## src/rtl/entropy_harvester_pkg.sv

```systemverilog
// entropy_harvester_pkg: shared FSM state type, default timing/health constants and byte width.
package entropy_harvester_pkg;
    typedef enum logic [1:0] {IDLE, EXCITE, SETTLE, SAMPLE} state_t;
    localparam int DEF_EXCITE_CYCLES = 2;
    localparam int DEF_SETTLE_CYCLES = 3;
    localparam int DEF_REP_LIMIT     = 32;
    localparam int BYTE_W            = 8;
endpackage

```

## src/rtl/entropy_harvester_if.sv

```systemverilog
// entropy_harvester_if: valid/ready byte stream from the harvester to its consumer.
interface entropy_harvester_if;
    import entropy_harvester_pkg::*;
    logic [BYTE_W-1:0] rnd_byte;
    logic              rnd_valid;
    logic              rnd_ready;
    modport master (output rnd_byte, output rnd_valid, input rnd_ready);
    modport slave  (input rnd_byte, input rnd_valid, output rnd_ready);
endinterface

```

## src/rtl/entropy_harvester_vn_debias.sv

```systemverilog
// vn_debias: von Neumann pairing; 01 -> 0, 10 -> 1, equal pairs dropped.
module vn_debias (
    input  logic clk,
    input  logic rst,
    input  logic clear,
    input  logic in_valid,
    input  logic in_bit,
    output logic out_valid,
    output logic out_bit
);
    logic have, first;

    // the completing sample still emits in the cycle the pair is cleared
    assign out_valid = in_valid && have && (first != in_bit);
    assign out_bit   = first;

    always_ff @(posedge clk) begin
        if (rst || clear) begin
            have  <= 1'b0;
            first <= 1'b0;
        end else if (in_valid) begin
            have  <= !have;
            first <= in_bit;
        end
    end
endmodule

```

## src/rtl/entropy_harvester.sv

```systemverilog
// entropy_harvester: drives a random-latch cell through excite/settle/sample cycles,
// debiases the samples, packs them into bytes and monitors repetition health.
module entropy_harvester
    import entropy_harvester_pkg::*;
#(
    parameter int EXCITE_CYCLES = DEF_EXCITE_CYCLES,
    parameter int SETTLE_CYCLES = DEF_SETTLE_CYCLES,
    parameter int REP_LIMIT     = DEF_REP_LIMIT
) (
    input  logic clk,
    input  logic rst,
    input  logic enable,
    input  logic raw_bit,
    output logic gen_g,
    output logic health_fail,
    entropy_harvester_if.master rnd
);
    localparam int CNT_W = $clog2((EXCITE_CYCLES > SETTLE_CYCLES ? EXCITE_CYCLES : SETTLE_CYCLES) + 1);
    localparam int REP_W = $clog2(REP_LIMIT + 1);

    state_t            state;
    logic [CNT_W-1:0]  cnt;
    logic              sync1, sync2, prev;
    logic [REP_W-1:0]  rep, rep_next;
    logic [BYTE_W-1:0] pack, pack_next;
    logic [2:0]        bit_cnt;
    logic              pack_full;
    logic              sampling, fail_now, emit, vn_bit, byte_done, can_xfer, go, vn_clear;

    assign sampling  = state == SAMPLE;
    assign rep_next  = (sync2 == prev) ? rep + 1'b1 : REP_W'(1);
    assign fail_now  = sampling && rep_next >= REP_W'(REP_LIMIT);
    assign byte_done = emit && bit_cnt == 3'd7;
    assign can_xfer  = !rnd.rnd_valid || rnd.rnd_ready;
    // an 8th bit that cannot reach the output buffer parks the FSM in IDLE
    assign go        = enable && !health_fail && !pack_full && !fail_now && !(byte_done && !can_xfer);
    assign vn_clear  = sampling && !go;

    always_comb begin
        pack_next          = pack;
        pack_next[bit_cnt] = vn_bit;
    end

    vn_debias u_vn (
        .clk(clk),
        .rst(rst),
        .clear(vn_clear),
        .in_valid(sampling),
        .in_bit(sync2),
        .out_valid(emit),
        .out_bit(vn_bit)
    );

    always_ff @(posedge clk) begin
        if (rst) begin
            state <= IDLE;
            cnt   <= '0;
            gen_g <= 1'b1;
            sync1 <= 1'b0;
            sync2 <= 1'b0;
        end else begin
            sync1 <= raw_bit;
            sync2 <= sync1;
            case (state)
                IDLE: if (go) begin
                    state <= EXCITE;
                    cnt   <= CNT_W'(EXCITE_CYCLES - 1);
                    gen_g <= 1'b0;
                end
                EXCITE: if (cnt == '0) begin
                    state <= SETTLE;
                    cnt   <= CNT_W'(SETTLE_CYCLES - 1);
                    gen_g <= 1'b1;
                end else cnt <= cnt - 1'b1;
                SETTLE: if (cnt == '0) state <= SAMPLE;
                        else cnt <= cnt - 1'b1;
                SAMPLE: begin
                    state <= go ? EXCITE : IDLE;
                    cnt   <= CNT_W'(EXCITE_CYCLES - 1);
                    gen_g <= !go;
                end
                default: state <= IDLE;
            endcase
        end
    end

    always_ff @(posedge clk) begin
        if (rst) begin
            prev          <= 1'b0;
            rep           <= '0;
            health_fail   <= 1'b0;
            pack          <= '0;
            bit_cnt       <= '0;
            pack_full     <= 1'b0;
            rnd.rnd_byte  <= '0;
            rnd.rnd_valid <= 1'b0;
        end else begin
            if (sampling) begin
                prev <= sync2;
                rep  <= rep_next;
            end
            if (fail_now) health_fail <= 1'b1;
            if (rnd.rnd_valid && rnd.rnd_ready) rnd.rnd_valid <= 1'b0;
            if (fail_now) begin
                pack      <= '0;
                bit_cnt   <= '0;
                pack_full <= 1'b0;
            end else if (pack_full && can_xfer) begin
                rnd.rnd_byte  <= pack;
                rnd.rnd_valid <= 1'b1;
                pack_full     <= 1'b0;
            end else if (emit) begin
                pack    <= pack_next;
                bit_cnt <= bit_cnt + 1'b1;
                if (byte_done && can_xfer) begin
                    rnd.rnd_byte  <= pack_next;
                    rnd.rnd_valid <= 1'b1;
                end else if (byte_done) pack_full <= 1'b1;
            end
        end
    end
endmodule

```

## src/flat_wrapper.sv

```systemverilog
// flat-port wrapper written by rule: the top's interface ports become plain ports
module entropy_harvester_flat import entropy_harvester_pkg::*;
#(
    parameter int EXCITE_CYCLES = DEF_EXCITE_CYCLES,
    parameter int SETTLE_CYCLES = DEF_SETTLE_CYCLES,
    parameter int REP_LIMIT     = DEF_REP_LIMIT
)
  (clk, rst, enable, raw_bit, gen_g, health_fail, rnd_rnd_byte, rnd_rnd_valid, rnd_rnd_ready);
  entropy_harvester_if rnd_i ();
  input  logic clk;
  input  logic rst;
  input  logic enable;
  input  logic raw_bit;
  output logic gen_g;
  output logic health_fail;
  output wire logic [$bits(rnd_i.rnd_byte)-1:0] rnd_rnd_byte;
  output wire logic [$bits(rnd_i.rnd_valid)-1:0] rnd_rnd_valid;
  input wire logic [$bits(rnd_i.rnd_ready)-1:0] rnd_rnd_ready;
  assign rnd_rnd_byte = rnd_i.rnd_byte;
  assign rnd_rnd_valid = rnd_i.rnd_valid;
  assign rnd_i.rnd_ready = rnd_rnd_ready;
  entropy_harvester #(.EXCITE_CYCLES(EXCITE_CYCLES), .SETTLE_CYCLES(SETTLE_CYCLES), .REP_LIMIT(REP_LIMIT)) u_core (.clk(clk), .rst(rst), .enable(enable), .raw_bit(raw_bit), .gen_g(gen_g), .health_fail(health_fail), .rnd(rnd_i));
endmodule
```

## config.mk

```make
export PLATFORM = asap7
export DESIGN_NAME = entropy_harvester_flat
export DESIGN_NICKNAME = d
export VERILOG_FILES = /design/src/rtl/entropy_harvester_pkg.sv /design/src/rtl/entropy_harvester_if.sv /design/src/rtl/entropy_harvester_vn_debias.sv /design/src/rtl/entropy_harvester.sv /design/src/flat_wrapper.sv
export SDC_FILE = /design/constraint.sdc
export NUM_CORES = 1
export LEC_CHECK = 0
export BUFFER_PORTS_ARGS = -buffer_cell BUFx2_ASAP7_75t_R
export CORE_UTILIZATION = 50
export CORNER = WC
export CTS_CLUSTER_DIAMETER = 30
export DETAILED_ROUTE_END_ITERATION = 7
export PLACE_DENSITY = 0.68
export SLEW_MARGIN = 10
export SYNTH_ARGS = -nofsm -noshare
export SYNTH_HDL_FRONTEND = slang
export SYNTH_SLANG_ARGS = --single-unit
```

## constraint.sdc

```tcl
# times in ps, capacitances in fF
create_clock -name clk -period 640 [get_ports clk]
set_input_delay 64 -clock clk [delete_from_list [all_inputs] [get_ports clk]]
set_output_delay 64 -clock clk [all_outputs]
set_load 1 [all_outputs]
```

* Word-level counts from Yosys, hierarchy flattened
Index checks and enable logic that the tools add are counted.
Word-level totals: output and inout port bits 11, word-level logic and storage cells 94, latch bits 0, RAM bits 0, memories kept 0, memory bits (read-only) 0, input bits 5, register bits after elaboration 38
Cells by class: add/subtract/negate cells 3, reductions and logical operators 37, equality and inequality tests 10, magnitude comparators 3, divide/modulo/power cells 0, $mul 0, shift-type cells 0, muxes and demuxes 23, bitwise gates (word level) 3
Operators by type and width (count):
- $mux W8 | 3
- $pmux W2 S4 | 2
- $logic_and A1 B1 Y1 | 14
- $reduce_and A3 Y1 | 4
- $mux W2 | 5
- $mux W1 | 9
- $bwmux W8 | 1
- $logic_not A1 Y1 | 8
- $add A6 B1 Y6 const B | 1
- $ge A6 B6 Y1 const B | 1
- $mux W6 | 1
- $ne A2 B1 Y1 const B | 3
- $eq A2 B2 Y1 const B | 2
- $logic_not A2 Y1 | 2
- $lt A3 B4 Y1 const B | 1
- $reduce_and A2 Y1 | 2
- $reduce_bool A2 Y1 | 2
- $add A3 B1 Y3 const B | 1
- $demux W1 S3 | 1
- $eq A3 B3 Y1 const B | 1
- $ge A3 B1 Y1 const B | 1
- $not A1 Y1 | 3
- $pmux W1 S3 | 1
- $reduce_bool A3 Y1 | 1
- other kinds (8) | 9

* Logic depth before layout (Yosys ltp)
Gate-level depths: netlist (run 1).
word-level depth 10, gate-level depth with buffers 9, gate-level depth less buffers 5

* Modules after synthesis
A second synthesis (run 1) with hierarchy kept.
Unflattened totals: cells, all modules 248, area, all modules 30.968 µm²
By module, submodules not included:
- entropy_harvester | instances 1, area each 29.393 µm², sequential area each 10.498 µm², cells an instance 236
- vn_debias | instances 1, area each 1.575 µm², sequential area each 0.583 µm², cells an instance 12

* Least setup slack after synthesis (run 1)
No wires, ideal clock.
path type reg2reg, start point register u_core.state[1], end point register u_core.rnd.rnd_byte[3] (netlist name), setup time 7.9 ps, data required time 632.1 ps, stages on the path, launching flop included 10, path buffers 4, arrival time 420.7 ps, period minus slack after synthesis 428.7 ps, setup slack 211.3 ps, cells stage by stage DFFHQNx1 -> BUFx6f -> OR2x2 -> BUFx6f -> OR2x6 -> OA211x2 -> BUFx6f -> OR2x2 -> OA211x2 -> BUFx6f
Between the ends: cells in the longest elaborated chain, start to end 7, elaborated cells between the ends (all ways) 10, those cells by class eq/ne (1); bitwise (1); reduce/logical (8)
Ends and longest elaborated chain:
- start, declared | RTL line entropy_harvester.sv:21 | state_t state;
- start signal, assigned | RTL line entropy_harvester.sv:78 | state <= go ? EXCITE : IDLE;
- $eq A2 B2 Y1 * | RTL line entropy_harvester.sv:30 | assign sampling = state == SAMPLE;
- $logic_and A1 B1 Y1 (2 in series) | RTL line entropy_harvester_vn_debias.sv:14 | assign out_valid = in_valid && have && (first != in_bit);
- $logic_and A1 B1 Y1 | RTL line entropy_harvester.sv:33 | assign byte_done = emit && bit_cnt == 3'd7;
- $logic_and A1 B1 Y1 | RTL line entropy_harvester.sv:115 | if (byte_done && can_xfer) begin
- $reduce_bool A2 Y1 (no line)
- $reduce_and A3 Y1 (no line) *
Mark *: on every way between the ends. The rest lies on a longest branch, timed or not. A chain may end at the register's enable or synchronous reset.

* Worst setup path after layout (run 1)
start point register u_core.bit_cnt[0], end point register u_core.rnd.rnd_byte[1] (netlist name)
Between the ends: cells in the longest elaborated chain, start to end 8, elaborated cells between the ends (all ways) 14, those cells by class order compare (2); eq/ne (1); mux (6); reduce/logical (5)
Ends and longest elaborated chain:
- start, declared | RTL line entropy_harvester.sv:26 | logic [2:0] bit_cnt;
- start signal, assigned | RTL line entropy_harvester.sv:114 | bit_cnt <= bit_cnt + 1'b1;
- $lt A3 B4 Y1 (not written as such) / $ge A3 B1 Y1 (equally long branches) | RTL line entropy_harvester.sv:41 | pack_next[bit_cnt] = vn_bit;
- $logic_and A1 B1 Y1 (not written as such) | RTL line entropy_harvester.sv:41
- $mux W1 (not written as such) | RTL line entropy_harvester.sv:41
- $demux W1 S3 | RTL line entropy_harvester.sv:41
- $bwmux W8 | RTL line entropy_harvester.sv:41
- $mux W8 | RTL line entropy_harvester.sv:115
- $mux W8 | RTL line entropy_harvester.sv:112 | end else if (emit) begin
- $mux W8 | RTL line entropy_harvester.sv:108 | end else if (pack_full && can_xfer) begin
Parallel ways exist; a longest one is shown, timed or not. The select of a mux whose other input is x is not followed.

==> results by stage, run 1 <==
Detailed routing:
- For this run, design rule violations remaining after detail routing come to 0.
- The first-pass detailed-route iteration total is 4.
- The routed wirelength normalized by instance count is 1.64 um.
- The number of DRC markers in iteration 0 is 49.
- The number of vias in the routed layout is 1927.
- The detail-routed via count per cell is 6.64.
- The detail route stage leaves a number of antenna-violating nets equal to 0.
- The wire length after detailed routing is 477 um.

Setup path:
- For the worst flop-to-flop path, the logic depth is 5.
- In this run the worst path has a maximum fanout of 17.
- The cell family contributing the most delay on the critical path is compound AO/OA/AOI/OAI gates.
- Counting stages on the worst path, the most repeated cell is OA211x2_ASAP7_75t_R.
- The number of stages on the worst setup path is 5.
- STA classifies the critical path startpoint as a flip-flop.
- The kind of critical path is flip-flop to flip-flop.
- The data required time at the worst endpoint is 718 ps.
- STA classifies the critical path endpoint as a flip-flop.
- The largest incremental delay on the critical path is 164 ps.
- The number of buffers and inverters on the critical path is 0.
- The cell with the largest stage delay on the worst path is DFFHQNx1_ASAP7_75t_R.
- Traced cell by cell, the critical path runs through NOR3x1, AO31x2, OA211x2, OR2x4, OA211x2.
- Data arrives at the worst endpoint at 545 ps.

Synthesis:
- The most frequent cell after synthesis is DFFHQNx1_ASAP7_75t_R.
- The commonest cells after synthesis are 38 x DFFHQNx1_ASAP7_75t_R, 25 x INVx1_ASAP7_75t_R, 21 x BUFx2_ASAP7_75t_R.
- The number of library cell types mapped by synthesis is 33.
- When the netlist entered floorplanning its net count stood at 245.
- The prevailing post-synth register cell is DFFHQNx1_ASAP7_75t_R.
- In the synthesized netlist the async set-or-reset flop fraction comes to 0.
- For this run, the register share of the synthesized area comes to 0.360.
- The number of instances in the synthesized netlist is 240.
- The synthesized design spends more area on one cell type than any other, namely DFFHQNx1_ASAP7_75t_R.
- After synthesis, the cell types taking the most area are DFFHQNx1_ASAP7_75t_R 36%, OA211x2_ASAP7_75t_R 7.2%, BUFx2_ASAP7_75t_R 5.0%, NAND2x1_ASAP7_75t_R 4.8%, AND3x1_ASAP7_75t_R 3.7%.
- In this run the mean area of a mapped cell was 0.128 um2.
- After synthesis, the largest family of logic cells by area is simple AND/OR/NAND/NOR gates.
- The total standard cell area after synthesis is 30.8 um2.
- The complex-gate fraction of the synthesized area came to 0.224.
- The basic-gate share of the synthesized area counting and, or, nand and nor cells is 0.255.
- The top cell type's share of synthesized area is 0.360.
- Of the total synthesized cell area, the portion taken by full adders, half adders and majority gates is 0.
- The count of state elements after synthesis is 38.
- The number of synthesis warnings is 1.
- The xor/xnor share of the synthesized area is 0.0416.

Die:
- Measured along the y axis, the die boundary spans 9.85 um.
- The floorplan step defined a die boundary enclosing 97.0 um2.
- The core area is 58.8 um2.
- The row count is 28.
- For this configuration, the core starts out at a cell density of 0.524.
- The die is 9.85 um wide.
- The I/O pin total is 16.

STA:
- In the final timing run, aggregate negative setup slack is 0 ps.
- The worst-case headroom to the max-slew limit is 0.414.
- The number of setup violations in the final report is 0.
- At the pin with the least slew margin, the transition time is 188 ps.
- The top achievable clock speed is 2140 MHz.
- The smallest clock period supported by the final layout is computed as 467 ps.
- Setup repair after global routing left no endpoint under its margin.
- The final-report max-slew violation count is 0.
- The hold violation count in the final report came to 0.
- Between clock sinks in the finished design, the worst skew comes to 9.42 ps.
- The ratio of final minimum period to clock period is 0.730.

Clock tree:
- Clock-pin slew was measured on the worst setup and hold paths at 50 ps.
- For the worst-skew pair, the clock arrives at the later sink with an insertion delay of 80 ps.
- TritonCTS created 5 clock buffers.
- Once the clock tree was built, the setup fixing pass inserted 0 buffers.
- In this run, post-CTS repair resized a total of 0 instances.
- Clock tree synthesis found a total of 38 sinks.
- The count of H-tree levels built during CTS is 2.
- Clock tree synthesis selected as its root buffer the cell BUFx2_ASAP7_75t_R.
- The clock passes through at most 2 buffers.
- The quantity of hold-fixing buffers added after cts is 0.
- TritonCTS built the clock tree.

Global route:
- For this run, the total global-route usage over all layers was measured as 0.0636.
- The first global-routing pass estimated 809 um of wire.
- Entering global routing, the biggest net connects 18 pins.
- The remaining global-route overflow is 0.
- The number of global-route vias before repair is 1738.

Power and ir drop:
- The total power divided by cell area is 4170 nW/um2.
- The design draws 0.000132 W.
- In this run the static leakage power is 413 nW.
- The maximum vdd drop is 975 uV.

Flow run:
- The tool flagged a number of max-cap violations equal to 0.

Cells and area:
- The antenna diode instance count is 0.
- In the final layout, the share of cells above drive strength 1 is 0.350.
- The number of nets in the layout is 238.
- The growth of design area from synthesis to finish is 2.93%.

Hold path:
- The worst hold path cell count is 2.
- The type of the most critical hold path is input pin to flip-flop.

Placement:
- The weighted congestion reported at the end of routability-driven placement is 0.554.
- The wire-length estimate of the detail-placed layout is 336 um.
- The count of buffers added on input and output ports is 15.

Status:
- The flow ran to the end, and the final reports show no timing, DRC or antenna violations.
[state kept, by name, summed over array words and instances, names as in the netlist, 2 cells and up]
| register | flops |
|---|---|
| u_core.cnt | 2 |
| u_core.rep | 6 |
| u_core.pack | 8 |
| u_core.state | 2 |
| u_core.bit_cnt | 3 |
| u_core.rnd.rnd_byte | 8 |
[power by group]
part           leakage (nW)  switching, W  internal (W)
clock                  11.8     0.0000174     0.0000147
combinational           304     0.0000139     0.0000160
sequential             97.7    0.00000688     0.0000629
total                   413     0.0000382     0.0000937
[placed cells by master, fill, tap and decap left out]
cell	synthesis	routed
AND2x2_ASAP7_75t_R	10	10
AO21x1_ASAP7_75t_R	8	8
AOI211x1_ASAP7_75t_R	2	2
AO32x1_ASAP7_75t_R	2	2
INVx1_ASAP7_75t_R	25	25
BUFx4f_ASAP7_75t_R	0	1
OR2x2_ASAP7_75t_R	5	5
BUFx10_ASAP7_75t_R	0	1
AO22x1_ASAP7_75t_R	1	1
AND3x1_ASAP7_75t_R	13	13
OR4x1_ASAP7_75t_R	6	6
AND5x1_ASAP7_75t_R	4	4
OR2x6_ASAP7_75t_R	1	1
XOR2x2_ASAP7_75t_R	3	3
OA31x2_ASAP7_75t_R	1	1
BUFx2_ASAP7_75t_R	21	21
NAND2x1_ASAP7_75t_R	17	17
OR4x2_ASAP7_75t_R	2	2
DFFHQNx1_ASAP7_75t_R	38	38
NOR3x1_ASAP7_75t_R	2	2
OR2x4_ASAP7_75t_R	3	3
XNOR2x2_ASAP7_75t_R	5	5
AOI22x1_ASAP7_75t_R	1	1
AO211x2_ASAP7_75t_R	1	1
NOR2x1_ASAP7_75t_R	7	7
OR5x1_ASAP7_75t_R	3	3
OA211x2_ASAP7_75t_R	19	19
OR3x1_ASAP7_75t_R	7	7
AND4x1_ASAP7_75t_R	2	2
AO31x2_ASAP7_75t_R	1	1
OAI21x1_ASAP7_75t_R	7	7
AOI21x1_ASAP7_75t_R	7	7
OA21x2_ASAP7_75t_R	8	8
[logic make-up (layout without fill, tap and decap cells)]
group	count (synthesis)	in the layout
XOR/XNOR	8	8
AO/OA/AOI/OAI	58	58
buffers and inverters	54	48
flip-flops	38	38
AND/OR/NAND/NOR	82	82
[through the flow]
step / setup slack (ps) / instance area, um2 / hold WS [ps] / utilization / std cells
3_5_place_dp: 179 / 31.0 / 67.5 / 0.527 / 282
3_3_place_gp: 185 / 31.0 / 66.8 / 0.527 / 282
4_1_cts: 172 / 31.7 / 5.00 / 0.540 / 290
5_1_grt: 159 / 31.7 / 1.73 / 0.540 / 290
2_1_floorplan: 211 / 30.8 / 66.7 / - / 240
6_report: 173 / 31.7 / 7.86 / 0.540 / 290
[final timing paths]
kind                                        from                             endpoint  slack [ps]
hold reg to reg          u_core.sync1$_SDFF_PP0_              u_core.sync2$_SDFF_PP0_          66
hold / removal                           raw_bit              u_core.sync1$_SDFF_PP0_           8
setup / recovery  u_core.bit_cnt[0]$_SDFFE_PP0P_  u_core.rnd.rnd_byte[1]$_SDFFE_PP0P_         173
setup reg to reg  u_core.bit_cnt[0]$_SDFFE_PP0P_  u_core.rnd.rnd_byte[1]$_SDFFE_PP0P_         173
[cell type report]
type	count	area, um2
clock buffers	8	0.758
fillers	320	27.1
inverters	25	1.09
multi-input cells	148	16.1
flip-flops and latches	38	11.1
well taps	56	1.63
repair buffers	15	1.09
[worst reg2reg max path: cells and delay by family, from the launching register on]
kind / cells / stage delay (ps)
DFF: 1 / 164
AOI/OAI and AO/OA: 3 / 178
and+or+nand+nor: 2 / 127
[per-layer routing]
metal / vias to the layer above / global-route usage / routed length, um
M1: 802 / - / -
M2: 1037 / 0.164 / 215
M3: 74 / 0.108 / 215
M4: 14 / 0.0204 / 35
M5: 0 / 0.0199 / 9
M6: 0 / 0 / 0
M7: - / 0 / 0
No activity file was read; power rests on OpenSTA's default activity.
==> run 2: changes to the inputs <==
==> constraint.sdc (replaced) <==
# times in ps, capacitances in fF
create_clock -name clk -period 460 [get_ports clk]
set_input_delay 46 -clock clk [delete_from_list [all_inputs] [get_ports clk]]
set_output_delay 46 -clock clk [all_outputs]
set_load 1 [all_outputs]
==> results by stage, run 2 (synthesis results as in run 1) <==
Placement:
- The count of port buffers added during placement is 15 (unchanged).
- The half-perimeter wire length after detailed placement is 362 um (was 336 um).
- The weighted congestion reported at the end of routability-driven placement is 0.564 (was 0.554).

STA:
- Unrepaired setup endpoints after global routing: false (unchanged).
- The ratio of final minimum period to clock period is 0.925 (was 0.730).
- The worst-case headroom to the max-slew limit is 0.668 (was 0.414).
- The top achievable clock speed is 2350 MHz (was 2140 MHz).
- The hold violation count in the final report is 0 (unchanged).
- The final-report max-slew violation count was 0 (unchanged).
- The worst-case clock skew is 8.78 ps (was 9.42 ps).
- The post-route setup TNS is 0 ps (unchanged).
- The minimum period implied by the final worst setup slack is 425 ps (was 467 ps).
- The worst-margin pin slew is 106 ps (was 188 ps).
- The number of setup violations in the final report came to 0 (unchanged).

Power and ir drop:
- The maximum vdd drop is 1170 uV (was 975 uV).
- The static leakage is 427 nW (was 413 nW).
- The total power divided by cell area was 5520 nW/um2 (was 4170 nW/um2).
- The overall power was 0.000180 W (was 0.000132 W).

Global route:
- The overall global routing resource usage is 0.0657 (was 0.0636).
- The pin count of the biggest net entering global routing is 16 (was 18).
- The remaining global-route overflow is 0 (unchanged).
- The global-route wire length before repair is 832 um (was 809 um).
- The number of global-route vias before repair is 1823 (was 1738).

Setup path:
- The data required time at the worst endpoint was 517 ps (was 718 ps).
- The kind of critical path is flip-flop to flip-flop (unchanged).
- The worst path arrival time is 483 ps (was 545 ps).
- The element type at the critical path start is a flip-flop (unchanged).
- The largest fanout on the critical path was 11 (was 17).
- The kind of capture point of the worst setup path is a flip-flop (unchanged).

Die:
- The horizontal extent of the die came to 9.85 um (unchanged).
- The die boundary height came to 9.85 um (unchanged).
- The I/O pin total is 16 (unchanged).
- The core area was 58.8 um2 (unchanged).
- The row count was 28 (unchanged).
- The initial cell density of the core is 0.524 (unchanged).
- The die area was 97.0 um2 (unchanged).

Cells and area:
- The count of filler cells inserted in the layout is 325 (was 320).
- Top library cells by usage in the layout, fill and taps aside: 38 x DFFHQNx1_ASAP7_75t_R, 36 x BUFx2_ASAP7_75t_R, 25 x INVx1_ASAP7_75t_R, 19 x OA211x2_ASAP7_75t_R, 17 x NAND2x1_ASAP7_75t_R (was 38 x DFFHQNx1_ASAP7_75t_R, 25 x INVx1_ASAP7_75t_R, 21 x BUFx2_ASAP7_75t_R, 19 x OA211x2_ASAP7_75t_R, 17 x NAND2x1_ASAP7_75t_R).
- Largest registers in the final layout: u_core.pack: 8 flops, u_core.rnd.rnd_byte: 8 flops, u_core.rep: 6 flops (unchanged).
- The number of nets in the layout is 252 (was 238).
- The antenna diode instance count is 0 (unchanged).
- The growth of design area from synthesis to finish came to 5.68% (was 2.93%).
- The sequential cell area is 11.1 um2 (unchanged).
- The fraction of final layout cells with drive strength greater than 1 is 0.387 (was 0.350).
- The multi-input gate area in the final layout is 16.1 um2 (unchanged).
- The most common library cell in the layout ignoring fill and taps is DFFHQNx1_ASAP7_75t_R (unchanged).

Hold path:
- The type of the most critical hold path is input pin to flip-flop (unchanged).

Clock tree:
- The count of H-tree levels built during CTS is 2 (unchanged).
- The post-cts sizing count is 0 (unchanged).
- The clock slew seen by the registers of the worst setup and hold paths was 55 ps (was 50 ps).
- The TritonCTS clock tree is built (unchanged).
- The source-to-sink clock delay at the later pin of the worst-skew pair is 80 ps (about the same).
- The post-CTS setup buffer count is 0 (unchanged).
- The maximum buffer depth of the clock tree is 2 (unchanged).
- The number of buffers created by CTS was 5 (unchanged).
- The count of clock tree sinks is 38 (unchanged).
- The CTS root buffer was BUFx2_ASAP7_75t_R (unchanged).

Status:
- Status: complete, no violations (unchanged).

Detailed routing:
- The count of nets left with antenna violations after detail routing came to 0 (unchanged).
- The detail-routed via count per cell is 6.70 (was 6.64).
- The first-pass detailed-route iteration total is 2 (was 4).
- The number of DRC markers in iteration 0 is 38 (was 49).
- The wire length after detailed routing is 490 um (was 477 um).
- The amount of wire on M4 after detailed routing was 39 um (was 35 um).
- The routed wirelength normalized by instance count is 1.61 um (was 1.64 um).
- The routed length on M2 is 216 um (was 215 um).
- The highest metal layer with signal wires is M5 (unchanged).
- The number of vias in the routed layout is 2036 (was 1927).
- The DRC violations left was 0 (unchanged).
- The M3 layer wire length in the routed design was 224 um (was 215 um).

Flow run:
- The max capacitance violation total is 0 (unchanged).
## run 2: worst paths after layout
check,cells after the start,from,slack (ps),to
setup / recovery,5,u_core.state[1]$_SDFFE_PP0P_,35,u_core.rnd.rnd_byte[2]$_SDFFE_PP0P_
setup reg to reg,5,u_core.state[1]$_SDFFE_PP0P_,35,u_core.rnd.rnd_byte[2]$_SDFFE_PP0P_
hold / removal,3,raw_bit,15,u_core.sync1$_SDFF_PP0_
hold reg to reg,1,u_core.sync1$_SDFF_PP0_,68,u_core.sync2$_SDFF_PP0_
## run 2: layout make-up
cell class	instances	area share
Inverter	25	0.0336
Clock inverter	1	0.00224
Clock buffer	7	0.0157
Sequential cell	38	0.340
Tap cell	56	0.0501
Multi-Input combinational cell	148	0.493
Timing Repair Buffer	29	0.0649
## run 2: where the power goes
part           internal [W]  total (W)  switching, W
sequential        0.0000875  0.0000930    0.00000541
clock             0.0000127  0.0000376     0.0000249
combinational     0.0000245  0.0000493     0.0000245
total              0.000125   0.000180     0.0000548
## run 2: metrics by stage
step / worst slack [ps] / instance area (um2) / std cells / utilization / hold WS [ps]
final: 34.6 / 32.6 / 304 / 0.554 / 15.0
after global routing: 18.7 / 32.6 / 304 / 0.554 / 7.10
after CTS: 33.9 / 32.6 / 304 / 0.554 / 12.2
after detailed placement: 40.4 / 31.8 / 293 / 0.540 / 70.0
after global placement: 43.2 / 31.8 / 293 / 0.540 / 70.2
after floorplan: 31.3 / 30.8 / 240 / - / 55.6
## run 2: worst max-delay path, cell delays in order, from the launching register on
cell                  delay (ps)
DFFHQNx1_ASAP7_75t_R         113
OR2x2_ASAP7_75t_R             66
OR2x6_ASAP7_75t_R             49
OA211x2_ASAP7_75t_R           75
OA211x2_ASAP7_75t_R           73
AOI211x1_ASAP7_75t_R          22
## run 2: timing repair
action	CTS	global route
hold endpoints to repair	3	0
hold buffers	3	0
endpoints found under the setup margin	0	0
## run 2: metal layers
metal	up-vias	global-route usage
M6	0	0
M2	1100	0.161
M4	13	0.0212
M5	0	0.0186
M3	93	0.120
M1	830	-
M7	-	0
==> run 3: changes to the inputs <==
--- a/config.mk
+++ b/config.mk
@@ -10,8 +10,10 @@
 export CORNER = WC
 export CTS_CLUSTER_DIAMETER = 30
 export DETAILED_ROUTE_END_ITERATION = 7
-export PLACE_DENSITY = 0.68
+export PLACE_DENSITY = 0.79
 export SLEW_MARGIN = 10
 export SYNTH_ARGS = -nofsm -noshare
 export SYNTH_HDL_FRONTEND = slang
+export SYNTH_HIERARCHICAL = 1
+export SYNTH_MINIMUM_KEEP_SIZE = 0
 export SYNTH_SLANG_ARGS = --single-unit
==> results by stage, run 3 <==
Hold path:
- The type of the most critical hold path is input pin to flip-flop (unchanged).

Clock tree:
- The TritonCTS clock tree is built (unchanged).
- The count of H-tree levels built during CTS came to 2 (unchanged).
- The source-to-sink clock delay at the later pin of the worst-skew pair is 80 ps (about the same).
- The post-CTS setup buffer count is 0 (unchanged).
- The count of clock tree sinks was 38 (unchanged).
- The quantity of hold-fixing buffers added after cts is 2 (was 3).
- The post-cts sizing count was 0 (unchanged).
- The clock slew seen by the registers of the worst setup and hold paths is 55 ps (about the same).
- The CTS root buffer is BUFx2_ASAP7_75t_R (unchanged).
- The maximum buffer depth of the clock tree came to 2 (unchanged).
- The number of buffers created by CTS is 5 (unchanged).

Global route:
- The overall global routing resource usage is 0.0657 (about the same).
- The number of global-route vias before repair is 1921 (was 1823).
- The remaining global-route overflow was 0 (unchanged).
- The global-route wire length before repair is 839 um (was 832 um).
- The pin count of the biggest net entering global routing is 18 (was 16).

STA:
- The minimum period implied by the final worst setup slack is 435 ps (was 425 ps).
- The worst-case headroom to the max-slew limit is 0.469 (was 0.668).
- The worst-margin pin slew came to 170 ps (was 106 ps).
- The hold violation count in the final report is 0 (unchanged).
- The worst-case clock skew is 7.54 ps (was 8.78 ps).
- The number of setup violations in the final report is 0 (unchanged).
- The final-report max-slew violation count is 0 (unchanged).
- The minimum hold slack was 12.1 ps (was 15.0 ps).
- Unrepaired setup endpoints after global routing: false (unchanged).
- The ratio of final minimum period to clock period is 0.945 (was 0.925).
- The top achievable clock speed is 2300 MHz (was 2350 MHz).

Synthesis:
- The synthesized area per cell was 0.125 um2 (was 0.128 um2).
- The number of library cell types mapped by synthesis is 31 (was 33).
- The complex-gate fraction of the synthesized area is 0.243 (was 0.224).
- The number of instances in the synthesized netlist is 248 (was 240).
- The number of synthesis warnings came to 34 (was 1).
- The combinational family with the most area after synthesis is simple AND/OR/NAND/NOR gates (unchanged).
- The basic-gate share of the synthesized area counting and, or, nand and nor cells was 0.245 (was 0.255).
- The prevailing post-synth register cell is DFFHQNx1_ASAP7_75t_R (unchanged).
- The xor/xnor share of the synthesized area is 0.0372 (was 0.0416).
- The fraction of synthesis flops using an asynchronous set or reset pin is 0 (unchanged).
- The most area-hungry cell type in the Yosys netlist is DFFHQNx1_ASAP7_75t_R (unchanged).
- The most frequent cell after synthesis is DFFHQNx1_ASAP7_75t_R (unchanged).
- The total standard cell area after synthesis is 31.0 um2 (was 30.8 um2).
- The count of state elements after synthesis is 38 (unchanged).
- The synthesized net count was 253 (was 245).
- Biggest area contributors in the synthesized netlist: DFFHQNx1_ASAP7_75t_R 36%, OA21x2_ASAP7_75t_R 6.3%, AND3x1_ASAP7_75t_R 5.4%, OA211x2_ASAP7_75t_R 5.3%, NAND2x1_ASAP7_75t_R 5.1% (was DFFHQNx1_ASAP7_75t_R 36%, OA211x2_ASAP7_75t_R 7.2%, BUFx2_ASAP7_75t_R 5.0%, NAND2x1_ASAP7_75t_R 4.8%, AND3x1_ASAP7_75t_R 3.7%).
- The share of synthesized cell area in full adder, half adder and majority cells is 0 (unchanged).
- The register area share after synthesis is 0.358 (was 0.360).
- The top cell type's share of synthesized area is 0.358 (was 0.360).
- Top cell types by occurrence after synthesis: 38 x DFFHQNx1_ASAP7_75t_R, 30 x INVx1_ASAP7_75t_R, 19 x AND3x1_ASAP7_75t_R, 19 x OA21x2_ASAP7_75t_R, 18 x NAND2x1_ASAP7_75t_R (was 38 x DFFHQNx1_ASAP7_75t_R, 25 x INVx1_ASAP7_75t_R, 21 x BUFx2_ASAP7_75t_R).

Setup path:
- The cell family contributing the most delay on the critical path is compound AO/OA/AOI/OAI gates (unchanged).
- The worst path arrival time is 494 ps (was 483 ps).
- The kind of critical path is flip-flop to flip-flop (unchanged).
- The cell with the largest stage delay on the worst path is DFFHQNx1_ASAP7_75t_R (unchanged).
- The largest fanout on the critical path is 5 (was 11).
- CP Cell Sequence: INVx1, XNOR2x1, AND3x4, INVx3, OA21x2, AOI211x1, BUFx2, OA211x2 (was OR2x2, OR2x6, OA211x2, OA211x2, AOI211x1).
- The number of buffers and inverters on the critical path came to 3 (was 0).
- The largest incremental delay on the critical path is 94 ps (was 113 ps).
- The data required time at the worst endpoint is 520 ps (was 517 ps).
- The kind of capture point of the worst setup path is a flip-flop (unchanged).
- The element type at the critical path start was a flip-flop (unchanged).

Power and ir drop:
- The maximum vdd drop is 1010 uV (was 1170 uV).
- The static leakage was 460 nW (was 427 nW).
- The total power divided by cell area is 4550 nW/um2 (was 5520 nW/um2).

Detailed routing:
- The count of nets left with antenna violations after detail routing came to 0 (unchanged).
- The wire length after detailed routing came to 483 um (was 490 um).
- The M3 layer wire length in the routed design is 240 um (was 224 um).
- The first-pass detailed-route iteration total is 2 (unchanged).
- The number of DRC markers in iteration 0 was 26 (was 38).
- The number of vias in the routed layout is 2050 (was 2036).
- The routed wirelength normalized by instance count is 1.53 um (was 1.61 um).
- The amount of wire on M4 after detailed routing is 35 um (was 39 um).
- The routed length on M2 is 192 um (was 216 um).
- The detail-routed via count per cell is 6.49 (was 6.70).
- The DRC violations left is 0 (unchanged).

Die:
- The die boundary height is 9.87 um (was 9.85 um).
- The die area was 97.4 um2 (was 97.0 um2).
- The row count was 28 (unchanged).
- The I/O pin total is 16 (unchanged).
- The core area is 59.2 um2 (was 58.8 um2).
- The initial cell density of the core came to 0.523 (was 0.524).
- The horizontal extent of the die is 9.87 um (was 9.85 um).

Cells and area:
- The antenna diode instance count came to 0 (unchanged).
- Top library cells by usage in the layout, fill and taps aside: 38 x DFFHQNx1_ASAP7_75t_R, 32 x BUFx2_ASAP7_75t_R, 28 x INVx1_ASAP7_75t_R, 19 x AND3x1_ASAP7_75t_R, 19 x OA21x2_ASAP7_75t_R (was 38 x DFFHQNx1_ASAP7_75t_R, 36 x BUFx2_ASAP7_75t_R, 25 x INVx1_ASAP7_75t_R, 19 x OA211x2_ASAP7_75t_R, 17 x NAND2x1_ASAP7_75t_R).
- The growth of design area from synthesis to finish came to 7.30% (was 5.68%).
- The most common library cell in the layout ignoring fill and taps was DFFHQNx1_ASAP7_75t_R (unchanged).
- The number of nets in the layout is 264 (was 252).
- Largest registers in the final layout: u_core/pack: 8 flops, u_core/rnd.rnd_byte: 8 flops, u_core/rep: 6 flops (was u_core.pack: 8 flops, u_core.rnd.rnd_byte: 8 flops, u_core.rep: 6 flops).
- The count of filler cells inserted in the layout is 334 (was 325).
- The final standard cell count with taps included and fillers excluded came to 316 (was 304).
- The fraction of final layout cells with drive strength greater than 1 is 0.392 (was 0.387).

Placement:
- The count of port buffers added during placement was 15 (unchanged).
- The half-perimeter wire length after detailed placement is 359 um (was 362 um).
- The weighted congestion reported at the end of routability-driven placement is 0.536 (was 0.564).
- The cell count after placement is 306 (was 293).

Status:
- Status: complete, no violations (unchanged).

Flow run:
- The max capacitance violation total came to 0 (unchanged).
[run 3: power breakdown]
| part | internal [W] | switching, W |
|---|---|---|
| sequential | 0.0000805 | 0.00000184 |
| combinational | 0.0000115 | 0.0000117 |
| clock | 0.0000205 | 0.0000248 |
[run 3: logic make-up (layout without fill, tap and decap cells)]
| group | after synthesis | count (layout) |
|---|---|---|
| buffers and inverters | 53 | 65 |
| AND/OR/NAND/NOR | 83 | 83 |
| XOR/XNOR | 7 | 7 |
| AO/OA/AOI/OAI | 67 | 67 |
| flip-flops | 38 | 38 |
[run 3: metrics by stage]
stage | power (W) | util | TNS, ps | setup slack (ps) | cell area, um2
floorplan | 0.000108 | - | -24.3 | -8.72 | 31.2
global placement | 0.000109 | 0.546 | 0 | 37.8 | 32.3
detailed placement | 0.000109 | 0.546 | 0 | 29.6 | 32.3
CTS | 0.000152 | 0.561 | 0 | 20.5 | 33.2
global route | 0.000155 | 0.561 | 0 | 1.99 | 33.2
finish | 0.000151 | 0.561 | 0 | 25.2 | 33.2
[run 3: layer usage]
metal,global-route usage,part of all wire
M2,0.147,0.40
M3,0.128,0.50
M4,0.0244,0.072
M5,0.0211,0.031
M6,0,0
M7,0,0
[run 3: area by class of cell]
cell class              instances  area [um2]  area share
flip-flops and latches         38        11.1       0.333
clock buffers                   8       0.758      0.0228
inverters                      30        1.41      0.0426
well taps                      56        1.63      0.0491
multi-input cells             157        16.4       0.492
repair buffers                 27        1.98      0.0597
[run 3: final timing paths]
path,startpoint,endpoint,slack [ps],depth (start not counted)
worst max-delay path,u_core/sync2$_SDFF_PP0_,u_core/rnd.rnd_byte[5]$_SDFFE_PP0P_,25,8
worst min-delay path,raw_bit,u_core/sync1$_SDFF_PP0_,12,3
worst max register to register,u_core/sync2$_SDFF_PP0_,u_core/rnd.rnd_byte[5]$_SDFFE_PP0P_,25,8
worst min register to register,u_core/sync1$_SDFF_PP0_,u_core/sync2$_SDFF_PP0_,72,1
[run 3: tightest hold or removal path, stage by stage]
cell                delay (ps)
BUFx2_ASAP7_75t_R           23
BUFx2_ASAP7_75t_R           26
AND2x2_ASAP7_75t_R          27
